==> src/rtl/mc_pkg.sv <==
// ============================================================================
// mc_pkg : shared constants and types for the multi-cycle MIPS control unit
// Revision: 1.0
// ============================================================================
`default_nettype none

package mc_pkg;

  localparam logic [5:0] OP_RTYPE = 6'b000000;
  localparam logic [5:0] OP_J     = 6'b000010;
  localparam logic [5:0] OP_JAL   = 6'b000011;
  localparam logic [5:0] OP_BEQ   = 6'b000100;
  localparam logic [5:0] OP_ORI   = 6'b001101;
  localparam logic [5:0] OP_LUI   = 6'b001111;
  localparam logic [5:0] OP_LW    = 6'b100011;
  localparam logic [5:0] OP_SW    = 6'b101011;

  localparam logic [5:0] FN_JR    = 6'b001000;
  localparam logic [5:0] FN_ADDU  = 6'b100001;
  localparam logic [5:0] FN_SUBU  = 6'b100011;

  typedef enum logic [3:0] {
    S_IF        = 4'd0,
    S_ID        = 4'd1,
    S_EX_R      = 4'd2,
    S_EX_I      = 4'd3,
    S_EX_MEMADR = 4'd4,
    S_EX_BR     = 4'd5,
    S_EX_J      = 4'd6,
    S_EX_JAL    = 4'd7,
    S_EX_JR     = 4'd8,
    S_MEM_RD    = 4'd9,
    S_MEM_WR    = 4'd10,
    S_WB_R      = 4'd11,
    S_WB_I      = 4'd12,
    S_WB_MEM    = 4'd13,
    S_TRAP      = 4'd15
  } state_t;

  localparam logic [2:0] ALU_ADD = 3'd0;
  localparam logic [2:0] ALU_SUB = 3'd1;
  localparam logic [2:0] ALU_LUI = 3'd3;
  localparam logic [2:0] ALU_OR  = 3'd4;

  localparam logic [1:0] NPC_ALU = 2'b00;
  localparam logic [1:0] NPC_BR  = 2'b01;
  localparam logic [1:0] NPC_JMP = 2'b10;
  localparam logic [1:0] NPC_RS  = 2'b11;

  localparam logic [1:0] RDST_RT = 2'b00;
  localparam logic [1:0] RDST_RD = 2'b01;
  localparam logic [1:0] RDST_RA = 2'b10;

  localparam logic [1:0] M2R_ALU = 2'b00;
  localparam logic [1:0] M2R_MDR = 2'b01;
  localparam logic [1:0] M2R_PC  = 2'b10;

  localparam logic [1:0] SRCB_RT     = 2'b00;
  localparam logic [1:0] SRCB_FOUR   = 2'b01;
  localparam logic [1:0] SRCB_IMM    = 2'b10;
  localparam logic [1:0] SRCB_IMM_SH = 2'b11;

  // States that hold for the memory ready handshake.
  function automatic logic is_wait_state(input state_t s);
    return (s == S_IF) || (s == S_MEM_RD) || (s == S_MEM_WR);
  endfunction

endpackage

`default_nettype wire

==> src/rtl/multicycle_control_if.sv <==
// ============================================================================
// multicycle_control_if : IR fields in, datapath enables and status out
// Revision: 1.0
// ============================================================================
`default_nettype none

interface multicycle_control_if #(
  parameter int ALUCTR_W = 3
);
  logic [5:0]          op;
  logic [5:0]          func;
  logic                zero;
  logic                mem_ready;
  logic                pc_wr;
  logic                pc_wr_cond;
  logic [1:0]          npc_sel;
  logic                ir_wr;
  logic                i_or_d;
  logic                mem_req;
  logic                mem_wr;
  logic [1:0]          reg_dst;
  logic [1:0]          mem_to_reg;
  logic                reg_wr;
  logic                alu_src_a;
  logic [1:0]          alu_src_b;
  logic                ext_op;
  logic [ALUCTR_W-1:0] alu_ctr;
  logic                instr_done;
  logic                illegal_op;
  logic                mem_timeout;
  logic [3:0]          state_dbg;

  modport master (
    input  op, func, zero, mem_ready,
    output pc_wr, pc_wr_cond, npc_sel, ir_wr, i_or_d, mem_req, mem_wr,
           reg_dst, mem_to_reg, reg_wr, alu_src_a, alu_src_b, ext_op,
           alu_ctr, instr_done, illegal_op, mem_timeout, state_dbg
  );

  modport slave (
    output op, func, zero, mem_ready,
    input  pc_wr, pc_wr_cond, npc_sel, ir_wr, i_or_d, mem_req, mem_wr,
           reg_dst, mem_to_reg, reg_wr, alu_src_a, alu_src_b, ext_op,
           alu_ctr, instr_done, illegal_op, mem_timeout, state_dbg
  );
endinterface

`default_nettype wire

==> src/rtl/mc_wait_timer.sv <==
// ============================================================================
// mc_wait_timer : counts consecutive un-ready wait cycles, flags the limit
// Revision: 1.0
// ============================================================================
`default_nettype none

module mc_wait_timer #(
  parameter int WAIT_TIMEOUT = 0
) (
  input  logic clk,
  input  logic rst_n,
  input  logic i_waiting,
  input  logic i_ready,
  output logic o_expire
);
  localparam int CW = (WAIT_TIMEOUT > 0) ? $clog2(WAIT_TIMEOUT + 1) : 1;

  logic [CW-1:0] r_count;

  // No wait state is ever left without ready or expiry, so clearing on
  // "not waiting or ready" also covers every state change.
  always_ff @(posedge clk or negedge rst_n) begin
    if (!rst_n) begin
      r_count <= '0;
    end else if (i_waiting && !i_ready) begin
      r_count <= r_count + CW'(1);
    end else begin
      r_count <= '0;
    end
  end

  generate
    if (WAIT_TIMEOUT > 0) begin : g_limit
      assign o_expire = i_waiting && !i_ready && (r_count == CW'(WAIT_TIMEOUT - 1));
    end else begin : g_no_limit
      assign o_expire = 1'b0;
    end
  endgenerate

endmodule

`default_nettype wire

==> src/rtl/multicycle_control.sv <==
// ============================================================================
// multicycle_control : multi-cycle MIPS control FSM (IF/ID/EX/MEM/WB)
// Revision: 1.0
// ============================================================================
`default_nettype none

module multicycle_control
  import mc_pkg::*;
#(
  parameter int ALUCTR_W     = 3,
  parameter int HAS_JR       = 1,
  parameter int WAIT_TIMEOUT = 0
) (
  input  logic                 clk,
  input  logic                 rst_n,
  multicycle_control_if.master bus
);
  state_t     r_state;
  state_t     w_next;
  state_t     w_dispatch;
  logic       r_illegal_op;
  logic       r_mem_timeout;
  logic       w_expire;
  logic [2:0] w_alu;

  mc_wait_timer #(
    .WAIT_TIMEOUT(WAIT_TIMEOUT)
  ) u_wait_timer (
    .clk      (clk),
    .rst_n    (rst_n),
    .i_waiting(is_wait_state(r_state)),
    .i_ready  (bus.mem_ready),
    .o_expire (w_expire)
  );

  always_ff @(posedge clk or negedge rst_n) begin
    if (!rst_n) begin
      r_state       <= S_IF;
      r_illegal_op  <= 1'b0;
      r_mem_timeout <= 1'b0;
    end else begin
      r_state <= w_next;
      if (r_state == S_ID && w_next == S_TRAP) r_illegal_op <= 1'b1;
      if (w_expire) r_mem_timeout <= 1'b1;
    end
  end

  always_comb begin
    w_dispatch = S_TRAP;
    case (bus.op)
      OP_RTYPE: begin
        if (bus.func == FN_ADDU || bus.func == FN_SUBU) w_dispatch = S_EX_R;
        else if (HAS_JR != 0 && bus.func == FN_JR)      w_dispatch = S_EX_JR;
      end
      OP_ORI, OP_LUI: w_dispatch = S_EX_I;
      OP_LW, OP_SW:   w_dispatch = S_EX_MEMADR;
      OP_BEQ:         w_dispatch = S_EX_BR;
      OP_J:           w_dispatch = S_EX_J;
      OP_JAL:         w_dispatch = S_EX_JAL;
      default:        w_dispatch = S_TRAP;
    endcase
  end

  always_comb begin
    w_next         = r_state;
    w_alu          = ALU_ADD;
    bus.pc_wr      = 1'b0;
    bus.pc_wr_cond = 1'b0;
    bus.npc_sel    = NPC_ALU;
    bus.ir_wr      = 1'b0;
    bus.i_or_d     = 1'b0;
    bus.mem_req    = 1'b0;
    bus.mem_wr     = 1'b0;
    bus.reg_dst    = RDST_RT;
    bus.mem_to_reg = M2R_ALU;
    bus.reg_wr     = 1'b0;
    bus.alu_src_a  = 1'b0;
    bus.alu_src_b  = SRCB_RT;
    bus.ext_op     = 1'b0;
    bus.instr_done = 1'b0;
    case (r_state)
      S_IF: begin
        bus.mem_req   = 1'b1;
        bus.alu_src_b = SRCB_FOUR;
        if (w_expire) begin
          w_next = S_TRAP;
        end else if (bus.mem_ready) begin
          bus.ir_wr = 1'b1;
          bus.pc_wr = 1'b1;
          w_next    = S_ID;
        end
      end
      S_ID: begin
        bus.alu_src_b = SRCB_IMM_SH;
        bus.ext_op    = 1'b1;
        w_next        = w_dispatch;
      end
      S_EX_R: begin
        bus.alu_src_a = 1'b1;
        w_alu         = (bus.func == FN_SUBU) ? ALU_SUB : ALU_ADD;
        w_next        = S_WB_R;
      end
      S_EX_I: begin
        bus.alu_src_a = 1'b1;
        bus.alu_src_b = SRCB_IMM;
        w_alu         = (bus.op == OP_ORI) ? ALU_OR : ALU_LUI;
        w_next        = S_WB_I;
      end
      S_EX_MEMADR: begin
        bus.alu_src_a = 1'b1;
        bus.alu_src_b = SRCB_IMM;
        bus.ext_op    = 1'b1;
        w_next        = (bus.op == OP_SW) ? S_MEM_WR : S_MEM_RD;
      end
      S_EX_BR: begin
        bus.alu_src_a  = 1'b1;
        w_alu          = ALU_SUB;
        bus.pc_wr_cond = 1'b1;
        bus.npc_sel    = NPC_BR;
        bus.instr_done = 1'b1;
        w_next         = S_IF;
      end
      S_EX_J, S_EX_JR: begin
        bus.pc_wr      = 1'b1;
        bus.npc_sel    = (r_state == S_EX_JR) ? NPC_RS : NPC_JMP;
        bus.instr_done = 1'b1;
        w_next         = S_IF;
      end
      S_EX_JAL: begin
        // PC already holds the return address after the fetch increment.
        bus.pc_wr      = 1'b1;
        bus.npc_sel    = NPC_JMP;
        bus.reg_wr     = 1'b1;
        bus.reg_dst    = RDST_RA;
        bus.mem_to_reg = M2R_PC;
        bus.instr_done = 1'b1;
        w_next         = S_IF;
      end
      S_MEM_RD, S_MEM_WR: begin
        bus.mem_req = 1'b1;
        bus.i_or_d  = 1'b1;
        bus.mem_wr  = (r_state == S_MEM_WR);
        if (w_expire) begin
          w_next = S_TRAP;
        end else if (bus.mem_ready) begin
          bus.instr_done = (r_state == S_MEM_WR);
          w_next         = (r_state == S_MEM_WR) ? S_IF : S_WB_MEM;
        end
      end
      S_WB_R, S_WB_I, S_WB_MEM: begin
        bus.reg_wr     = 1'b1;
        bus.reg_dst    = (r_state == S_WB_R) ? RDST_RD : RDST_RT;
        bus.mem_to_reg = (r_state == S_WB_MEM) ? M2R_MDR : M2R_ALU;
        bus.instr_done = 1'b1;
        w_next         = S_IF;
      end
      S_TRAP:  w_next = S_TRAP;
      default: w_next = S_TRAP;
    endcase
    bus.alu_ctr = ALUCTR_W'(w_alu);
  end

  assign bus.illegal_op  = r_illegal_op;
  assign bus.mem_timeout = r_mem_timeout;
  assign bus.state_dbg   = r_state;

endmodule

`default_nettype wire

==> src/flat_wrapper.sv <==
// flat-port wrapper written by rule: the top's interface ports become plain ports
module multicycle_control_flat import mc_pkg::*;
#(
  parameter int ALUCTR_W     = 3,
  parameter int HAS_JR       = 1,
  parameter int WAIT_TIMEOUT = 0
)
  (clk, rst_n, bus_op, bus_func, bus_zero, bus_mem_ready, bus_pc_wr, bus_pc_wr_cond, bus_npc_sel, bus_ir_wr, bus_i_or_d, bus_mem_req, bus_mem_wr, bus_reg_dst, bus_mem_to_reg, bus_reg_wr, bus_alu_src_a, bus_alu_src_b, bus_ext_op, bus_alu_ctr, bus_instr_done, bus_illegal_op, bus_mem_timeout, bus_state_dbg);
  multicycle_control_if #(.ALUCTR_W(ALUCTR_W)) bus_i ();
  input  logic clk;
  input  logic rst_n;
  input wire logic [$bits(bus_i.op)-1:0] bus_op;
  input wire logic [$bits(bus_i.func)-1:0] bus_func;
  input wire logic [$bits(bus_i.zero)-1:0] bus_zero;
  input wire logic [$bits(bus_i.mem_ready)-1:0] bus_mem_ready;
  output wire logic [$bits(bus_i.pc_wr)-1:0] bus_pc_wr;
  output wire logic [$bits(bus_i.pc_wr_cond)-1:0] bus_pc_wr_cond;
  output wire logic [$bits(bus_i.npc_sel)-1:0] bus_npc_sel;
  output wire logic [$bits(bus_i.ir_wr)-1:0] bus_ir_wr;
  output wire logic [$bits(bus_i.i_or_d)-1:0] bus_i_or_d;
  output wire logic [$bits(bus_i.mem_req)-1:0] bus_mem_req;
  output wire logic [$bits(bus_i.mem_wr)-1:0] bus_mem_wr;
  output wire logic [$bits(bus_i.reg_dst)-1:0] bus_reg_dst;
  output wire logic [$bits(bus_i.mem_to_reg)-1:0] bus_mem_to_reg;
  output wire logic [$bits(bus_i.reg_wr)-1:0] bus_reg_wr;
  output wire logic [$bits(bus_i.alu_src_a)-1:0] bus_alu_src_a;
  output wire logic [$bits(bus_i.alu_src_b)-1:0] bus_alu_src_b;
  output wire logic [$bits(bus_i.ext_op)-1:0] bus_ext_op;
  output wire logic [$bits(bus_i.alu_ctr)-1:0] bus_alu_ctr;
  output wire logic [$bits(bus_i.instr_done)-1:0] bus_instr_done;
  output wire logic [$bits(bus_i.illegal_op)-1:0] bus_illegal_op;
  output wire logic [$bits(bus_i.mem_timeout)-1:0] bus_mem_timeout;
  output wire logic [$bits(bus_i.state_dbg)-1:0] bus_state_dbg;
  assign bus_i.op = bus_op;
  assign bus_i.func = bus_func;
  assign bus_i.zero = bus_zero;
  assign bus_i.mem_ready = bus_mem_ready;
  assign bus_pc_wr = bus_i.pc_wr;
  assign bus_pc_wr_cond = bus_i.pc_wr_cond;
  assign bus_npc_sel = bus_i.npc_sel;
  assign bus_ir_wr = bus_i.ir_wr;
  assign bus_i_or_d = bus_i.i_or_d;
  assign bus_mem_req = bus_i.mem_req;
  assign bus_mem_wr = bus_i.mem_wr;
  assign bus_reg_dst = bus_i.reg_dst;
  assign bus_mem_to_reg = bus_i.mem_to_reg;
  assign bus_reg_wr = bus_i.reg_wr;
  assign bus_alu_src_a = bus_i.alu_src_a;
  assign bus_alu_src_b = bus_i.alu_src_b;
  assign bus_ext_op = bus_i.ext_op;
  assign bus_alu_ctr = bus_i.alu_ctr;
  assign bus_instr_done = bus_i.instr_done;
  assign bus_illegal_op = bus_i.illegal_op;
  assign bus_mem_timeout = bus_i.mem_timeout;
  assign bus_state_dbg = bus_i.state_dbg;
  multicycle_control #(.ALUCTR_W(ALUCTR_W), .HAS_JR(HAS_JR), .WAIT_TIMEOUT(WAIT_TIMEOUT)) u_core (.clk(clk), .rst_n(rst_n), .bus(bus_i));
endmodule
==> config.mk <==
export PLATFORM = ihp-sg13g2
export DESIGN_NAME = multicycle_control_flat
export DESIGN_NICKNAME = d
export VERILOG_FILES = /design/src/rtl/mc_pkg.sv /design/src/rtl/multicycle_control_if.sv /design/src/rtl/mc_wait_timer.sv /design/src/rtl/multicycle_control.sv /design/src/flat_wrapper.sv
export SDC_FILE = /design/constraint.sdc
export NUM_CORES = 1
export LEC_CHECK = 0
export BUFFER_PORTS_ARGS = -buffer_cell sg13g2_buf_2
export CORE_AREA = 17 17 80 83
export CTS_CLUSTER_SIZE = 5
export DETAILED_ROUTE_END_ITERATION = 10
export DIE_AREA = 0 0 97 100
export PLACE_DENSITY_LB_ADDON = 0.12
export SLEW_MARGIN = 20
export SYNTH_ARGS = -nofsm -noshare
export SYNTH_HDL_FRONTEND = slang
export SYNTH_HIERARCHICAL = 1
export SYNTH_SLANG_ARGS = --single-unit
==> constraint.sdc <==
create_clock -name clk -period 1.07 [get_ports clk]
set_input_delay 0.1605 -clock clk [delete_from_list [all_inputs] [get_ports clk]]
set_output_delay 0.1605 -clock clk [all_outputs]
set_load 0.005 [all_outputs]
==> results.json <==
{
  "status": "finished with violations",
  "violations": "setup timing",
  "syn2layout_area_growth_pct": 42.4,
  "wirelength_mm": 4.50,
  "grt_max_degree": 10,
  "finClkSkew_ns": 0.000309,
  "vias": 1214,
  "p_comb_frac": 0.750,
  "seqPwrFrac": 0.208,
  "finalSetupViolCount": 1,
  "path_buf_inv": 3,
  "startpoint_type": "flop",
  "antenna_found_initial": 0,
  "crit_family": "buffers and inverters",
  "hold_path.class": "input pin to asynchronous set/reset pin",
  "dp.final_hpwl_mm": 3.60,
  "worst_hold_slack_ns": 0.243,
  "synth.distinct_cells": 32,
  "ant_nets": 0,
  "synth_area_leaders": "dfrbpq_1 (18%), nor2_1 (10%), a21oi_1 (6.7%), nor3_1 (6.2%), o21ai_1 (6.2%)",
  "drtIter0Drc": 90,
  "path_class": "flop to output pin",
  "power_switching_uw": 1010,
  "netlist.area_leader.share": 0.182,
  "crit_top_cell": "buf_2",
  "tightest_slew_ns": 0.200,
  "hold_violations": 0,
  "die_width_um": 97,
  "cts_made_buffers": 3,
  "critical_path_required_ns": 0.91,
  "preCtsSetupSlack_ns": 0.0433,
  "yosysMostFrequentCell": "nor2_1",
  "htreeDepth": 1,
  "max_cap_viol_count": 0,
  "antenna_cells": 0,
  "yosys.area.top_type": "dfrbpq_1",
  "clk_path_buf_depth": 2,
  "layout-drive-gt1-share": 0.390,
  "gr-total-overflow": 0,
  "worstSetupEndpointType": "output pin",
  "r2r_slack_ns": 0.11,
  "slew_viol_final": 0,
  "final.period_utilization": 1.01,
  "synth_seq_area_share": 0.182,
  "viasPerCell": 5.70,
  "cp.arrival_ns": 0.92,
  "syn-mean-instance-area_um2": 11.1,
  "period_minus_slack_ns": 1.08,
  "path_cells": "buf_4, nand2b_1, buf_2, a21o_1, a21oi_2, buf_2",
  "timing.final.ws_setup_ns": -0.00732,
  "rows": 16,
  "r2r-start": "u_core/bus.state_dbg[1]",
  "insertion_delay_ns": 0.14,
  "cts_hold_buffers": 0,
  "synthesis.area_mm2": 0.00162,
  "cts_tree": "done",
  "swShare": 0.431,
  "max_stage_delay_ns": 0.19,
  "grt_pass1_vias": 1241,
  "port_buffers": 41,
  "multiInputGateArea_mm2": 0.00123,
  "nets": 231,
  "dieArea_mm2": 0.00970,
  "ir_drop_mv": 11.9,
  "ys_ff_latch": 6,
  "syn-instance-count": 146,
  "clk_pin_slew_worst_paths_ns": 0.04,
  "start_util": 0.428,
  "netlist_top_cells_count": "nor2_1 (23), a21oi_1 (12), nor3_1 (11), o21ai_1 (11), nand2_1 (10)",
  "fp.coreArea_mm2": 0.00377,
  "reg2reg_to": "u_core/bus.state_dbg[0]",
  "ys_warn_count": 5,
  "fillerInstances": 232,
  "crit_path_top_delay_cell": "dfrbpq_2",
  "max_freq_mhz": 928,
  "taps": 0,
  "fanout_violations": 0,
  "p_int_uw": 1340,
  "regArea_um2": 301,
  "p_per_area_mw_per_mm2": 1020,
  "grt_usage": 0.0630,
  "syn_nets": 162,
  "rsz0062_at_grt": "yes",
  "place_congestion": 0.555,
  "slew-limit-headroom": 0.920,
  "die_height_um": 100,
  "path_max_fanout": 8,
  "wl_per_cell_um": 21.1,
  "grt_pass1_wl_mm": 6.90,
  "r2r_cells": 5,
  "path_depth": 6,
  "cts.sinks": 6,
  "first_pass_iters": 4,
  "clock-root-buffer": "buf_2",
  "clockPowerShare": 0.043,
  "synthFlopType": "dfrbpq_1",
  "drc_errors": 0,
  "io_pins": 43,
  "cellLeakagePower_uw": 0.102
}
worst reg2reg max path, stage by stage (launching register included):
cell and delay (ns):
dfrbpq_2 0.21, buf_1 0.11, nor4_1 0.19, nor3_2 0.08, o21ai_1 0.11, nand4_1 0.12
stage by stage:
stage	instance area [µm²]	power, µW	TNS [ns]	utilization	cells
final	2300	2350	-0.00732	0.610	213
after CTS	2130	2110	-0.00104	0.563	207
after global routing	2300	2560	-0.338	0.610	213
after floorplan	1620	1380	0	-	146
after global placement	2060	1940	0	0.547	201
after detailed placement	2060	1960	0	0.547	201
power groups by stage:
stage	registers, µW	clock network, µW	logic, µW
2_1_floorplan	445	0	936
3_3_place_gp	470	0	1470
3_5_place_dp	471	0	1490
4_1_cts	477	102	1540
5_1_grt	499	110	1950
6_report	489	100	1760
sequential cells by signal, indices dropped and copies added, names as in the netlist:
signal                  flops
u_core/bus.illegal_op       1
u_core/bus.mem_timeout      1
u_core/bus.state_dbg        4
logic make-up after synthesis:
family,synth area share
simple gates,0.466
compound gates,0.214
buf+inv,0.104
flops,0.182
xor+xnor,0.0180
mux,0.0112
other cells,0.00449
layout make-up:
| class | instances | area share |
|---|---|---|
| clock buffer | 3 | 0.0118 |
| inverter | 7 | 0.0165 |
| multi-input combinational | 121 | 0.536 |
| sequential | 6 | 0.131 |
| tie | 1 | 0.00315 |
| timing repair buffer | 75 | 0.302 |
layer usage:
| layer | global-route usage | routed length (µm) | vias to the layer above |
|---|---|---|---|
| Metal5 | 0 | 0 | - |
| Metal4 | 0 | 152 | 0 |
| Metal3 | 0.104 | 2090 | 28 |
| Metal2 | 0.155 | 2250 | 543 |
| Metal1 | - | - | 643 |
layout by cell type (no fill, tap or decap), types with 2 or more instances in the layout:
| cell | count |
|---|---|
| nand3_1 | 3 |
| a21o_1 | 4 |
| nand2_2 | 2 |
| nor2_2 | 4 |
| a22oi_1 | 4 |
| nand2b_2 | 2 |
| nor2_1 | 19 |
| a21oi_2 | 4 |
| xnor2_1 | 2 |
| nand3b_1 | 2 |
| nand2b_1 | 5 |
| o21ai_1 | 11 |
| buf_1 | 17 |
| inv_1 | 7 |
| a21oi_1 | 9 |
| nand4_1 | 3 |
| or3_1 | 2 |
| nor2b_1 | 5 |
| dfrbpq_1 | 2 |
| and2_1 | 4 |
| buf_2 | 56 |
| buf_8 | 2 |
| nor3_2 | 3 |
| nor4_1 | 2 |
| buf_4 | 3 |
| a221oi_1 | 2 |
| nor4_2 | 2 |
| nand2_1 | 8 |
| dfrbpq_2 | 4 |
| nor3_1 | 8 |
| or2_1 | 6 |
worst max-delay path by stage:
stage / end / from / slack (ns)
floorplan: bus_pc_wr / u_core/bus.state_dbg[1] / 0.17
global placement: bus_alu_ctr[0] / bus_op[3] / 0.05
detailed placement: bus_alu_ctr[0] / bus_op[3] / 0.04
CTS: bus_alu_ctr[0] / u_core/bus.state_dbg[1] / -0.001
global route: bus_alu_ctr[0] / u_core/bus.state_dbg[0] / -0.07
finish: bus_mem_req / u_core/bus.state_dbg[0] / -0.007
timing repair:
action                     CTS  global route
gates cloned                 0             0
setup endpoints to repair    8            14
setup buffers                3             6
pin swaps                    0             1
gates resized for setup      5            24
No activity file was read; power rests on OpenSTA's default activity.
